===== src/rtl/decode_pkg.sv =====
// Shared decode definitions: opcode[6:2] classes, out_fmt bit
// positions and the decoded payload carried between stages.
package decode_pkg;

    localparam logic [4:0] OP_LOAD      = 5'b00000;
    localparam logic [4:0] OP_LOAD_FP   = 5'b00001;
    localparam logic [4:0] OP_MISC_MEM  = 5'b00011;
    localparam logic [4:0] OP_OP_IMM    = 5'b00100;
    localparam logic [4:0] OP_AUIPC     = 5'b00101;
    localparam logic [4:0] OP_OP_IMM_32 = 5'b00110;
    localparam logic [4:0] OP_STORE     = 5'b01000;
    localparam logic [4:0] OP_STORE_FP  = 5'b01001;
    localparam logic [4:0] OP_AMO       = 5'b01011;
    localparam logic [4:0] OP_OP        = 5'b01100;
    localparam logic [4:0] OP_LUI       = 5'b01101;
    localparam logic [4:0] OP_OP_32     = 5'b01110;
    localparam logic [4:0] OP_OP_FP     = 5'b10100;
    localparam logic [4:0] OP_BRANCH    = 5'b11000;
    localparam logic [4:0] OP_JALR      = 5'b11001;
    localparam logic [4:0] OP_JAL       = 5'b11011;
    localparam logic [4:0] OP_SYSTEM    = 5'b11100;

    localparam int FMT_R = 0;
    localparam int FMT_I = 1;
    localparam int FMT_S = 2;
    localparam int FMT_B = 3;
    localparam int FMT_U = 4;
    localparam int FMT_J = 5;

    typedef struct packed {
        logic       illegal;
        logic [5:0] fmt;
        logic       imm_valid;
        logic [6:0] opcode;
        logic [2:0] funct3;
        logic [6:0] funct7;
        logic [4:0] rs1;
        logic [4:0] rs2;
        logic [4:0] rd;
    } dec_t;

endpackage


===== src/rtl/decode_fields.sv =====
// Combinational RV32/RV64 field extractor: format class, register
// indices, sign-extended immediate and illegal-instruction flag.
module decode_fields
    import decode_pkg::*;
#(
    parameter int XLEN = 32
) (
    input  logic [31:0]     i_instr,
    output dec_t            o_dec,
    output logic [XLEN-1:0] o_imm
);

    logic [4:0]         w_op;
    logic [5:0]         w_cls;
    logic               w_rv64_only;
    logic               w_illegal;
    logic signed [31:0] w_imm32;

    assign w_op = i_instr[6:2];

    assign w_cls[FMT_R] = w_op inside {OP_AMO, OP_OP, OP_OP_32, OP_OP_FP};
    assign w_cls[FMT_I] = w_op inside {OP_LOAD, OP_LOAD_FP, OP_MISC_MEM,
                                       OP_OP_IMM, OP_OP_IMM_32, OP_JALR,
                                       OP_SYSTEM};
    assign w_cls[FMT_S] = w_op inside {OP_STORE, OP_STORE_FP};
    assign w_cls[FMT_B] = (w_op == OP_BRANCH);
    assign w_cls[FMT_U] = w_op inside {OP_AUIPC, OP_LUI};
    assign w_cls[FMT_J] = (w_op == OP_JAL);

    assign w_rv64_only = (w_op == OP_OP_IMM_32) || (w_op == OP_OP_32);

    assign w_illegal = (i_instr[1:0] != 2'b11)
                    || (w_cls == '0)
                    || ((XLEN == 32) && w_rv64_only);

    always_comb begin
        o_dec   = '0;
        w_imm32 = '0;
        o_dec.illegal = w_illegal;
        if (!w_illegal) begin
            o_dec.fmt       = w_cls;
            o_dec.imm_valid = !w_cls[FMT_R];
            o_dec.opcode    = i_instr[6:0];
            o_dec.funct3    = i_instr[14:12];
            o_dec.funct7    = i_instr[31:25];
            o_dec.rs1       = i_instr[19:15];
            o_dec.rs2       = i_instr[24:20];
            o_dec.rd        = i_instr[11:7];
            unique case (1'b1)
                w_cls[FMT_I]: begin
                    o_dec.rs2 = '0;
                    w_imm32   = {{20{i_instr[31]}}, i_instr[31:20]};
                end
                w_cls[FMT_S]: begin
                    o_dec.funct7 = '0;
                    o_dec.rd     = '0;
                    w_imm32      = {{20{i_instr[31]}}, i_instr[31:25],
                                    i_instr[11:7]};
                end
                w_cls[FMT_B]: begin
                    o_dec.funct7 = '0;
                    o_dec.rd     = '0;
                    w_imm32      = {{20{i_instr[31]}}, i_instr[7],
                                    i_instr[30:25], i_instr[11:8], 1'b0};
                end
                w_cls[FMT_U], w_cls[FMT_J]: begin
                    o_dec.funct3 = '0;
                    o_dec.rs1    = '0;
                    o_dec.rs2    = '0;
                    o_dec.funct7 = '0;
                    if (w_cls[FMT_U])
                        w_imm32 = {i_instr[31:12], 12'b0};
                    else
                        w_imm32 = {{12{i_instr[31]}}, i_instr[19:12],
                                   i_instr[20], i_instr[30:21], 1'b0};
                end
                default: ;
            endcase
        end
    end

    assign o_imm = XLEN'(w_imm32);

endmodule


===== src/rtl/decode_stage.sv =====
// Decode pipeline stage with valid/ready handshake and illegal counter.
// DECODE_SKID_EN adds a one-entry skid buffer with registered in_ready.
module decode_stage
    import decode_pkg::*;
#(
    parameter int XLEN  = 32,
    parameter int CNT_W = 16
) (
    input  logic             clk,
    input  logic             rst,
    input  logic             flush,
    input  logic             in_valid,
    output logic             in_ready,
    input  logic [31:0]      in_instr,
    input  logic [XLEN-1:0]  in_pc,
    output logic             out_valid,
    input  logic             out_ready,
    output logic [XLEN-1:0]  out_pc,
    output logic [6:0]       out_opcode,
    output logic [2:0]       out_funct3,
    output logic [6:0]       out_funct7,
    output logic [4:0]       out_rs1,
    output logic [4:0]       out_rs2,
    output logic [4:0]       out_rd,
    output logic [XLEN-1:0]  out_imm,
    output logic             out_imm_valid,
    output logic [5:0]       out_fmt,
    output logic             out_illegal,
    output logic [CNT_W-1:0] illegal_cnt
);

    dec_t             w_dec;
    logic [XLEN-1:0]  w_imm;
    logic             w_acc;
    logic             r_out_valid;
    dec_t             r_out_dec;
    logic [XLEN-1:0]  r_out_imm;
    logic [XLEN-1:0]  r_out_pc;
    logic [CNT_W-1:0] r_cnt;

    decode_fields #(.XLEN(XLEN)) u_fields (
        .i_instr (in_instr),
        .o_dec   (w_dec),
        .o_imm   (w_imm)
    );

`ifdef DECODE_SKID_EN
    logic             r_skid_valid;
    dec_t             r_skid_dec;
    logic [XLEN-1:0]  r_skid_imm;
    logic [XLEN-1:0]  r_skid_pc;

    assign in_ready = !r_skid_valid;
    assign w_acc    = in_valid && !r_skid_valid;

    always_ff @(posedge clk) begin
        if (rst) begin
            r_out_valid  <= 1'b0;
            r_out_dec    <= '0;
            r_out_imm    <= '0;
            r_out_pc     <= '0;
            r_skid_valid <= 1'b0;
            r_skid_dec   <= '0;
            r_skid_imm   <= '0;
            r_skid_pc    <= '0;
        end else if (flush) begin
            r_out_valid  <= 1'b0;
            r_skid_valid <= 1'b0;
        end else if (!r_out_valid || out_ready) begin
            // skid never coexists with an accept: in_ready is low then
            if (r_skid_valid) begin
                r_out_valid  <= 1'b1;
                r_out_dec    <= r_skid_dec;
                r_out_imm    <= r_skid_imm;
                r_out_pc     <= r_skid_pc;
                r_skid_valid <= 1'b0;
            end else if (w_acc) begin
                r_out_valid <= 1'b1;
                r_out_dec   <= w_dec;
                r_out_imm   <= w_imm;
                r_out_pc    <= in_pc;
            end else begin
                r_out_valid <= 1'b0;
            end
        end else if (w_acc) begin
            r_skid_valid <= 1'b1;
            r_skid_dec   <= w_dec;
            r_skid_imm   <= w_imm;
            r_skid_pc    <= in_pc;
        end
    end
`else
    assign in_ready = !r_out_valid || out_ready;
    assign w_acc    = in_valid && in_ready;

    always_ff @(posedge clk) begin
        if (rst) begin
            r_out_valid <= 1'b0;
            r_out_dec   <= '0;
            r_out_imm   <= '0;
            r_out_pc    <= '0;
        end else if (flush) begin
            r_out_valid <= 1'b0;
        end else if (w_acc) begin
            r_out_valid <= 1'b1;
            r_out_dec   <= w_dec;
            r_out_imm   <= w_imm;
            r_out_pc    <= in_pc;
        end else if (out_ready) begin
            r_out_valid <= 1'b0;
        end
    end
`endif

    // counted at acceptance; a flushed accept is discarded uncounted
    always_ff @(posedge clk) begin
        if (rst)
            r_cnt <= '0;
        else if (!flush && w_acc && w_dec.illegal && (r_cnt != '1))
            r_cnt <= r_cnt + CNT_W'(1);
    end

    assign out_valid     = r_out_valid;
    assign out_pc        = r_out_pc;
    assign out_opcode    = r_out_dec.opcode;
    assign out_funct3    = r_out_dec.funct3;
    assign out_funct7    = r_out_dec.funct7;
    assign out_rs1       = r_out_dec.rs1;
    assign out_rs2       = r_out_dec.rs2;
    assign out_rd        = r_out_dec.rd;
    assign out_imm       = r_out_imm;
    assign out_imm_valid = r_out_dec.imm_valid;
    assign out_fmt       = r_out_dec.fmt;
    assign out_illegal   = r_out_dec.illegal;
    assign illegal_cnt   = r_cnt;

endmodule


===== config.mk =====
export PLATFORM = ihp-sg13g2
export DESIGN_NAME = decode_stage
export DESIGN_NICKNAME = d
export VERILOG_FILES = /design/src/rtl/decode_pkg.sv /design/src/rtl/decode_fields.sv /design/src/rtl/decode_stage.sv
export SDC_FILE = /design/constraint.sdc
export NUM_CORES = 1
export LEC_CHECK = 0
export BUFFER_PORTS_ARGS = -buffer_cell sg13g2_buf_2
export CORE_ASPECT_RATIO = 1.25
export CORE_MARGIN = 35
export CORE_UTILIZATION = 47
export DETAILED_ROUTE_END_ITERATION = 10
export GPL_ROUTABILITY_DRIVEN = 0
export PLACE_DENSITY = 0.78
export REMOVE_ABC_BUFFERS = 1
export SYNTH_ARGS = -nofsm -noshare
export SYNTH_HDL_FRONTEND = slang
export SYNTH_SLANG_ARGS = --single-unit

===== constraint.sdc =====
create_clock -name clk -period 1.33 [get_ports clk]
set_input_delay 0.266 -clock clk [delete_from_list [all_inputs] [get_ports clk]]
set_output_delay 0.266 -clock clk [all_outputs]
set_load 0.05 [all_outputs]

===== ihp-sg13g2_excerpts/config.mk =====
# Some lines of ihp-sg13g2/config.mk
# A value set with ?= is a default, which the design's own settings replace.
export DONT_USE_CELLS += \
sg13g2_lgcp_1 \
sg13g2_sighold \
sg13g2_slgcp_1 \
sg13g2_dfrbp_2
export IO_PLACER_V ?= Metal2
export IO_PLACER_H ?= Metal3
export CORE_MARGIN ?= 17.5
export PLACE_DENSITY ?= 0.65
export MIN_ROUTING_LAYER    ?= Metal2
export MAX_ROUTING_LAYER    ?= Metal5

===== ihp-sg13g2_excerpts/tech.lef =====
# Some lines of ihp-sg13g2/lef/sg13g2_tech.lef
LAYER Metal2
  TYPE ROUTING ;
  DIRECTION VERTICAL ;
  PITCH 0.48 ;
  WIDTH 0.20 ;
END Metal2
LAYER Metal3
  TYPE ROUTING ;
  DIRECTION HORIZONTAL ;
  PITCH 0.42 ;
  WIDTH 0.20 ;
END Metal3
LAYER Metal4
  TYPE ROUTING ;
  DIRECTION VERTICAL ;
  PITCH 0.48 ;
  WIDTH 0.20 ;
END Metal4
LAYER Metal5
  TYPE ROUTING ;
  DIRECTION HORIZONTAL ;
  PITCH 0.42 ;
  WIDTH 0.20 ;
END Metal5
# Some lines of ihp-sg13g2/lef/sg13g2_stdcell.lef
SITE CoreSite
  CLASS CORE ;
  SIZE 0.48 BY 3.78 ;
END CoreSite

===== ihp-sg13g2_excerpts/setRC.tcl =====
# Some lines of ihp-sg13g2/setRC.tcl
# Resistance in kohm and capacitance in pF, per um of wire. Final timing uses extracted values instead.
set_layer_rc -layer Metal2 -resistance 2.53519E-03 -capacitance 1.69121E-04
set_layer_rc -layer Metal3 -resistance 1.54329E-03 -capacitance 1.82832E-04
set_layer_rc -layer Metal4 -resistance 6.31424E-04 -capacitance 1.66454E-04
set_layer_rc -layer Metal5 -resistance 6.84051E-04 -capacitance 8.57431E-05
set_wire_rc -signal -resistance 2.07259E-03 -capacitance 1.73072E-04
set_wire_rc -clock -resistance 2.48603E-03 -capacitance 1.44812E-04

===== ihp-sg13g2_excerpts/cells.lib =====
/* An excerpt, not the whole library; the values are those that the flow read. It holds, for a
   selection of cell families, the type with the most total area after synthesis. Some cells of the
   worst setup path after synthesis are included. Some of that path's arcs have their delay table,
   in full. Where several tables fit an arc's edges, the slowest sets its delay; tables that set no
   delay on this path are left out. Further tables are examples, with their first few index points
   only. Other cells, attributes and tables are omitted. */
/* ihp-sg13g2/lib/sg13g2_stdcell_typ_1p20V_25C.lib */
library (sg13g2_stdcell_typ_1p20V_25C) {
  delay_model : table_lookup;
  capacitive_load_unit (1,pf);
  leakage_power_unit : "1pW";
  time_unit : "1ns";
  voltage_unit : "1V";
  input_threshold_pct_fall : 50;
  input_threshold_pct_rise : 50;
  nom_temperature : 25;
  nom_voltage : 1.2;
  output_threshold_pct_fall : 50;
  output_threshold_pct_rise : 50;
  slew_lower_threshold_pct_fall : 20;
  slew_lower_threshold_pct_rise : 20;
  slew_upper_threshold_pct_fall : 80;
  slew_upper_threshold_pct_rise : 80;
  operating_conditions (sg13g2_stdcell_typ_1p20V_25C) {
    process : 1;
    temperature : 25;
    voltage : 1.2;
  }
  power_lut_template (POWER_7x7ds1) {
    variable_1 : input_transition_time;
    variable_2 : total_output_net_capacitance;
  }
  lu_table_template (TIMING_DELAY_7x7ds1) {
    variable_1 : input_net_transition;
    variable_2 : total_output_net_capacitance;
  }
  power_lut_template (passive_POWER_7x1ds1) {
    variable_1 : input_transition_time;
  }
  cell (sg13g2_a21oi_1) {
    area : 9.072;
    cell_leakage_power : 114.477;
    pin (Y) {
      direction : "output";
      function : "!((A1*A2)+B1)";
    }
    pin (A1) {
      direction : "input";
      capacitance : 0.00301392;
      rise_capacitance : 0.00298592;
      fall_capacitance : 0.00304192;
    }
    pin (A2) {
      direction : "input";
      capacitance : 0.00304949;
      rise_capacitance : 0.00309582;
      fall_capacitance : 0.00300316;
    }
    pin (B1) {
      direction : "input";
      capacitance : 0.00287829;
      rise_capacitance : 0.0029488;
      fall_capacitance : 0.00280779;
    }
  }
  cell (sg13g2_a221oi_1) {
    area : 14.5152;
    pin (Y) {
      direction : "output";
      function : "!((A1*A2)+(B1*B2)+C1)";
      timing () {
        related_pin : "B2";
        timing_sense : negative_unate;
        timing_type : combinational;
        when : "(A1 * !A2 * B1 * !C1)";
        cell_rise (TIMING_DELAY_7x7ds1) {
          index_1 ("0.0186, 0.0966, 0.174, 0.3294, 0.6408, 1.263, 2.5074");
          index_2 ("0.001, 0.0234, 0.039, 0.0648, 0.108, 0.18, 0.3");
          values ( \
            "0.107336, 0.3069, 0.444153, 0.670791, 1.05023, 1.68157, 2.73412", \
            "0.136267, 0.33759, 0.475176, 0.70241, 1.08132, 1.71433, 2.76564", \
            "0.157489, 0.364341, 0.502094, 0.729024, 1.10886, 1.74051, 2.79396", \
            "0.190059, 0.415989, 0.55627, 0.784059, 1.16386, 1.79589, 2.8489", \
            "0.23475, 0.5061, 0.657984, 0.894278, 1.27707, 1.90975, 2.9628", \
            "0.292029, 0.639331, 0.81966, 1.08393, 1.48967, 2.13348, 3.18669", \
            "0.375875, 0.83052, 1.06028, 1.38107, 1.84952, 2.54799, 3.6347" \
          );
        }
      }
    }
    pin (A1) {
      direction : "input";
      capacitance : 0.00296655;
      rise_capacitance : 0.00294125;
      fall_capacitance : 0.00299185;
    }
    pin (A2) {
      direction : "input";
      capacitance : 0.00300247;
      rise_capacitance : 0.00305076;
      fall_capacitance : 0.00295419;
    }
    pin (B1) {
      direction : "input";
      capacitance : 0.00292453;
      rise_capacitance : 0.00291621;
      fall_capacitance : 0.00293285;
    }
    pin (B2) {
      direction : "input";
      capacitance : 0.00302059;
      rise_capacitance : 0.00308525;
      fall_capacitance : 0.00295594;
    }
    pin (C1) {
      direction : "input";
      capacitance : 0.0028559;
      rise_capacitance : 0.00293337;
      fall_capacitance : 0.00277843;
    }
  }
  cell (sg13g2_dfrbpq_1) {
    area : 48.9888;
    cell_leakage_power : 510.516;
    pin (Q) {
      direction : "output";
      function : "IQ";
    }
    pin (CLK) {
      direction : "input";
      capacitance : 0.00276968;
      rise_capacitance : 0.00296935;
      fall_capacitance : 0.00253673;
      internal_power () {
        rise_power (passive_POWER_7x1ds1) {
          index_1 ("0.0186, 0.0966, 0.174");
          values ( \
            "0.0110468, 0.0106605, 0.0106869" \
          );
        }
      }
    }
    pin (D) {
      direction : "input";
      capacitance : 0.00141962;
      rise_capacitance : 0.00140953;
      fall_capacitance : 0.00142972;
    }
    pin (RESET_B) {
      direction : "input";
      capacitance : 0.00508666;
      rise_capacitance : 0.00509659;
      fall_capacitance : 0.00507838;
    }
    ff (IQ,IQN) {
      clear : "RESET_B'";
      clocked_on : "CLK";
      next_state : "D";
    }
  }
  cell (sg13g2_nand2_1) {
    area : 7.2576;
    cell_leakage_power : 81.2456;
    pin (Y) {
      direction : "output";
      function : "!(A*B)";
      internal_power () {
        related_pin : "B";
        rise_power (POWER_7x7ds1) {
          index_1 ("0.0186, 0.0966, 0.174");
          index_2 ("0.001, 0.0234");
          values ( \
            "0.00191815, 0.00206323", \
            "0.00176814, 0.00192937", \
            "0.00188254, 0.00186873" \
          );
        }
      }
    }
    pin (A) {
      direction : "input";
      capacitance : 0.00288593;
      rise_capacitance : 0.00292764;
      fall_capacitance : 0.00284422;
    }
    pin (B) {
      direction : "input";
      capacitance : 0.00297812;
      rise_capacitance : 0.00309603;
      fall_capacitance : 0.0028602;
    }
  }
  cell (sg13g2_nor2b_1) {
    area : 9.072;
    pin (Y) {
      direction : "output";
      function : "!(A+!B_N)";
      timing () {
        related_pin : "B_N";
        timing_sense : positive_unate;
        timing_type : combinational;
        cell_rise (TIMING_DELAY_7x7ds1) {
          index_1 ("0.0186, 0.0966, 0.174, 0.3294, 0.6408, 1.263, 2.5074");
          index_2 ("0.001, 0.0234, 0.039, 0.0648, 0.108, 0.18, 0.3");
          values ( \
            "0.0718906, 0.203199, 0.292994, 0.441362, 0.689935, 1.10338, 1.79305", \
            "0.105429, 0.236985, 0.327056, 0.475574, 0.724119, 1.13847, 1.82787", \
            "0.126989, 0.258726, 0.348764, 0.49739, 0.746092, 1.15988, 1.85035", \
            "0.15766, 0.290193, 0.380441, 0.529099, 0.777586, 1.19165, 1.88131", \
            "0.199678, 0.335331, 0.425212, 0.574097, 0.822785, 1.23694, 1.92687", \
            "0.257633, 0.399417, 0.489182, 0.638048, 0.887326, 1.3009, 1.99071", \
            "0.33249, 0.488753, 0.578974, 0.728364, 0.977157, 1.39116, 2.08124" \
          );
        }
      }
    }
    pin (A) {
      direction : "input";
      capacitance : 0.00292348;
      rise_capacitance : 0.00299738;
      fall_capacitance : 0.00284958;
    }
    pin (B_N) {
      direction : "input";
      capacitance : 0.00226593;
      rise_capacitance : 0.00229613;
      fall_capacitance : 0.00223574;
    }
  }
  cell (sg13g2_o21ai_1) {
    area : 9.072;
    cell_leakage_power : 126.64;
    pin (Y) {
      direction : "output";
      function : "!((A1+A2)*B1)";
    }
    pin (A1) {
      direction : "input";
      capacitance : 0.00337155;
      rise_capacitance : 0.00346418;
      fall_capacitance : 0.00327892;
    }
    pin (A2) {
      direction : "input";
      capacitance : 0.0033406;
      rise_capacitance : 0.00352754;
      fall_capacitance : 0.00315366;
    }
    pin (B1) {
      direction : "input";
      capacitance : 0.00320963;
      rise_capacitance : 0.00329962;
      fall_capacitance : 0.00311964;
    }
  }
}

# Use of the excerpt's cells after synthesis
# synth_cell_usage
lib_cell	n	total_area_um2
dfrbpq_1	120	5878.7
nand2_1	126	914.5
a21oi_1	68	616.9
a221oi_1	25	362.9
o21ai_1	30	272.2
nor2b_1	13	117.9
other types (25)	244	2291.0
all cells	626	10454.0

# Cell delays on the worst setup path before layout
# Ideal clock, no wire load.
# synth_path_start
path_kind	flip-flop to flip-flop
launch_clock_arrival_ns	0.0000
# synth_arcs
lib_cell	pins	edge_in_out	in_slew_ns	fanout	output_load_pF	arc_delay_ns	out_arrival_ns
dfrbpq_1	CLK->Q	rise->rise	0.0000	2	0.0523	0.2928	0.2928
nor2b_1	B_N->Y	rise->rise	0.2189	3	0.0088	0.1820	0.4748
inv_1	A->Y	rise->fall	0.0927	4	0.0584	0.1968	0.6716
nand2_1	A->Y	fall->rise	0.1848	1	0.0027	0.0634	0.7350
buf_2	A->X	rise->rise	0.0517	9	0.0284	0.1141	0.8491
buf_2	A->X	rise->rise	0.0689	10	0.0264	0.1195	0.9686
buf_2	A->X	rise->rise	0.0656	10	0.0295	0.1226	1.0912
a21oi_1	B1->Y	rise->fall	0.0714	1	0.0030	0.0430	1.1342
a221oi_1	B2->Y	fall->rise	0.0604	1	0.0014	0.1265	1.2607
# synth_path_end
arrival_time_ns	1.2607
required_time_ns	1.1916
slack_ns	-0.0691

==> impl_metrics.xml <==
<?xml version="1.0" encoding="UTF-8"?>
<metrics>
  <group name="clock_network">
    <metric name="cts.sinks" unit="">120</metric>
    <metric name="cts-root-to-sink-buffers" unit="">3</metric>
    <metric name="clock_latency" unit="ps">360</metric>
    <metric name="clock_tree.root_cell" unit="">sg13g2_buf_8</metric>
    <metric name="tritoncts" unit="">done</metric>
    <metric name="cts.htree.levels" unit="">5</metric>
    <metric name="clk_transition_reported_paths" unit="ps">20</metric>
    <metric name="cts_made_buffers" unit="">49</metric>
  </group>
  <group name="global_route">
    <metric name="globalRouteOverflowTotal" unit="">0</metric>
    <metric name="grt_first_pass_wirelength" unit="µm">42500</metric>
    <metric name="grt_max_degree" unit="">17</metric>
    <metric name="grt_usage" unit="">0.0801</metric>
    <metric name="grt_antenna_before_repair" unit="">0</metric>
    <metric name="first_global_vias" unit="">5726</metric>
  </group>
  <group name="sta">
    <metric name="worst-slew-pin-transition" unit="ps">225</metric>
    <metric name="clock.fmax" unit="GHz">0.805</metric>
    <metric name="setup-tns-final" unit="ps">0</metric>
    <metric name="grt_setup_unrepaired" unit="">false</metric>
    <metric name="finalMaxSlewViolations" unit="">0</metric>
    <metric name="fanout_violations" unit="">1</metric>
    <metric name="final-setup-viol-count" unit="">0</metric>
    <metric name="worst_slew_margin_rel" unit="">0.910</metric>
    <metric name="finalHoldViolations" unit="">0</metric>
    <metric name="fin_crit" unit="ps">1240</metric>
    <metric name="timing.final.crit_share" unit="">0.934</metric>
    <metric name="final.setup_skew" unit="ps">6.75</metric>
  </group>
  <group name="die">
    <metric name="ioPinCount" unit="">191</metric>
    <metric name="tapcell.inserted" unit="">0</metric>
    <metric name="core_area" unit="µm²">21600</metric>
    <metric name="starting_utilization_of_the_core_area" unit="">0.484</metric>
    <metric name="die_width" unit="µm">203</metric>
    <metric name="fp_rows" unit="">43</metric>
    <metric name="die-area" unit="µm²">48200</metric>
    <metric name="dieHeight" unit="µm">237</metric>
  </group>
  <group name="cells_and_area">
    <metric name="n_antenna_cell" unit="">0</metric>
    <metric name="nets" unit="">1120</metric>
    <metric name="layout.filler_cells" unit="">1047</metric>
    <metric name="top_library_cells_by_usage_in_the_layout_fill_and_taps_aside" unit="">211 x sg13g2_buf_2, 126 x sg13g2_nand2_1, 120 x sg13g2_dfrbpq_1, 120 x sg13g2_tiehi, 84 x sg13g2_buf_1</metric>
    <metric name="layout_commonest_cell" unit="">sg13g2_buf_2</metric>
    <metric name="areaGrowthSynthToFinish" unit="%">45.1</metric>
    <metric name="layout-drive-gt1-share" unit="">0.266</metric>
  </group>
  <group name="power">
    <metric name="power_switching_share" unit="">0.177</metric>
    <metric name="pwr-share-clk" unit="">0.463</metric>
    <metric name="power_frac_seq" unit="">0.470</metric>
    <metric name="fin_total_pwr" unit="mW">10.7</metric>
    <metric name="share_comb_of_total_power" unit="">0.067</metric>
    <metric name="static-leakage-power" unit="nW">506</metric>
    <metric name="vdd_ir_drop_max" unit="V">0.0118</metric>
    <metric name="netSwitchingPower" unit="mW">1.90</metric>
    <metric name="power_density" unit="nW/µm²">707</metric>
    <metric name="p_int" unit="mW">8.83</metric>
  </group>
  <group name="synth">
    <metric name="netlist_cell_types" unit="">31</metric>
    <metric name="count_of_warnings_emitted_by_yosys" unit="">1</metric>
    <metric name="synth.avg_cell_area" unit="µm²">16.7</metric>
    <metric name="synth-seq-cells" unit="">120</metric>
    <metric name="synth_area_leader_cell" unit="">sg13g2_dfrbpq_1</metric>
    <metric name="synthTopCellsByArea" unit="">sg13g2_dfrbpq_1 56%, sg13g2_nand2_1 8.7%, sg13g2_a21oi_1 5.9%</metric>
    <metric name="yosysSeqAreaShare" unit="">0.562</metric>
    <metric name="ys.flop_type" unit="">sg13g2_dfrbpq_1</metric>
    <metric name="synth_area" unit="µm²">10500</metric>
    <metric name="postSynthCellCount" unit="">626</metric>
    <metric name="post-synth-top-area-fraction" unit="">0.562</metric>
  </group>
  <group name="setup_path">
    <metric name="criticalPathCategory" unit="">reg2reg</metric>
    <metric name="worstPathMaxFanout" unit="">4</metric>
    <metric name="worst-endpoint-required" unit="ps">1570</metric>
    <metric name="timing.critical_path.arrival" unit="ps">1490</metric>
    <metric name="element_type_at_the_critical_path_start" unit="">flip-flop</metric>
    <metric name="crit_path_end_kind" unit="">flip-flop</metric>
  </group>
  <group name="route">
    <metric name="vias" unit="">5628</metric>
    <metric name="initialDrtViolationCount" unit="">288</metric>
    <metric name="number_of_routed_nets_with_antenna_violations" unit="">0</metric>
    <metric name="drt_first_pass_iters" unit="">4</metric>
    <metric name="vias_per_cell" unit="">5.32</metric>
    <metric name="drc" unit="">0</metric>
    <metric name="routed_metal2_length" unit="µm">16000</metric>
    <metric name="post_drt_wl_per_cell" unit="µm">28.0</metric>
    <metric name="wl_metal3" unit="µm">12700</metric>
    <metric name="wl" unit="µm">29600</metric>
    <metric name="metal4_length" unit="µm">861</metric>
  </group>
  <group name="placement">
    <metric name="hpwl" unit="µm">23800</metric>
    <metric name="portBuffers" unit="">190</metric>
  </group>
  <group name="job">
    <metric name="timing.max_cap.violations" unit="">0</metric>
  </group>
  <group name="run_status">
    <metric name="violations" unit="">max-fanout violations</metric>
    <metric name="outcome" unit="">finished, violations left</metric>
  </group>
  <group name="min_path">
    <metric name="worstHoldPathType" unit="">in2reg</metric>
  </group>
</metrics>
[power by group through the flow]
stage | clock, mW | combinational, mW | sequential [mW]
2_1_floorplan | 0 | 0.202 | 5.23
3_3_place_gp | 0 | 0.697 | 5.08
3_5_place_dp | 0 | 0.705 | 5.08
4_1_cts | 5.01 | 0.711 | 5.04
5_1_grt | 5.19 | 0.777 | 5.05
6_report | 4.96 | 0.716 | 5.04
[worst max-delay path, stage by stage (launching register included)]
cell             delay [ps]
sg13g2_dfrbpq_1         180
sg13g2_nor2b_2          100
sg13g2_buf_1             80
sg13g2_nor4_1           100
sg13g2_buf_1            140
sg13g2_nand2_1          100
sg13g2_nor3_1           180
sg13g2_buf_2            140
sg13g2_a21o_1           100
[registers in the layout, indices dropped and copies added, names as in the netlist]
| signal | count |
|---|---|
| out_pc | 32 |
| out_rs1 | 5 |
| out_rd | 5 |
| out_valid | 1 |
| out_illegal | 1 |
| out_imm_valid | 1 |
| illegal_cnt | 16 |
| out_funct7 | 7 |
| out_rs2 | 5 |
| out_opcode | 6 |
| out_fmt | 6 |
| out_imm | 32 |
| out_funct3 | 3 |
[final timing paths]
path / from / end / slack [ps] / cells past startpoint
setup reg to reg: out_valid / out_imm[1] / 90 / 8
hold / removal: flush / out_valid / 40 / 2
hold reg to reg: out_rs2[3] / out_rs2[3] / 280 / 2
setup / recovery: out_valid / out_imm[1] / 90 / 8
[repair_timing]
action | 4_1_cts | 5_1_grt
resized for setup | 0 | 4
setup buffers | 0 | 1
endpoints found under the setup margin | 0 | 17
hold buffers | 0 | 0
endpoints found under the hold margin | 0 | 0
[area by class of cell]
| class | count | area, µm² | area share |
|---|---|---|---|
| inverters | 41 | 223 | 0.0147 |
| multi-input cells | 411 | 3840 | 0.253 |
| clock buffers | 49 | 1500 | 0.0992 |
| repair buffers | 308 | 2800 | 0.185 |
| tie cells | 120 | 871 | 0.0574 |
| clock inverters | 8 | 43.5 | 0.00287 |
| flip-flops and latches | 120 | 5880 | 0.388 |
[per-stage QoR]
| stage | util | hold slack, ps | cells | instance area [µm²] | setup WS (ps) |
|---|---|---|---|---|---|
| global placement | 0.628 | 272 | 999 | 13600 | -138 |
| CTS | 0.699 | 26.2 | 1056 | 15100 | 28.0 |
| detailed placement | 0.628 | 276 | 999 | 13600 | -135 |
| floorplan | - | 319 | 692 | 10800 | -1760 |
| finish | 0.702 | 40.5 | 1057 | 15200 | 87.3 |
| global route | 0.702 | 10.3 | 1057 | 15200 | 2.04 |
[synth_stat cells, types with 10 or more instances]
| master | number |
|---|---|
| sg13g2_a221oi_1 | 25 |
| sg13g2_a21oi_1 | 68 |
| sg13g2_nand2_1 | 126 |
| sg13g2_a22oi_1 | 16 |
| sg13g2_inv_1 | 41 |
| sg13g2_a21o_1 | 12 |
| sg13g2_and2_1 | 10 |
| sg13g2_o21ai_1 | 30 |
| sg13g2_dfrbpq_1 | 120 |
| sg13g2_nand3_1 | 22 |
| sg13g2_buf_2 | 16 |
| sg13g2_buf_1 | 26 |
| sg13g2_nor2b_1 | 13 |
| sg13g2_nor2_1 | 34 |
[routing by layer]
metal | up-vias | global-route usage | share of wire
Metal5 | - | 0 | 0
Metal4 | 0 | 0.00146 | 0.029
Metal1 | 2968 | - | -
Metal3 | 139 | 0.122 | 0.43
Metal2 | 2521 | 0.206 | 0.54
[kinds of logic after synthesis]
group,count (synthesis),share of synthesized area
AOI/OAI and AO/OA,151,0.151
xor gates and xnor gates,6,0.00833
buffers and inverters,94,0.0720
DFF,120,0.562
muxes,4,0.00694
other,1,0.000694
and+or+nand+nor,250,0.199
Power figures use the tool's default switching activity.
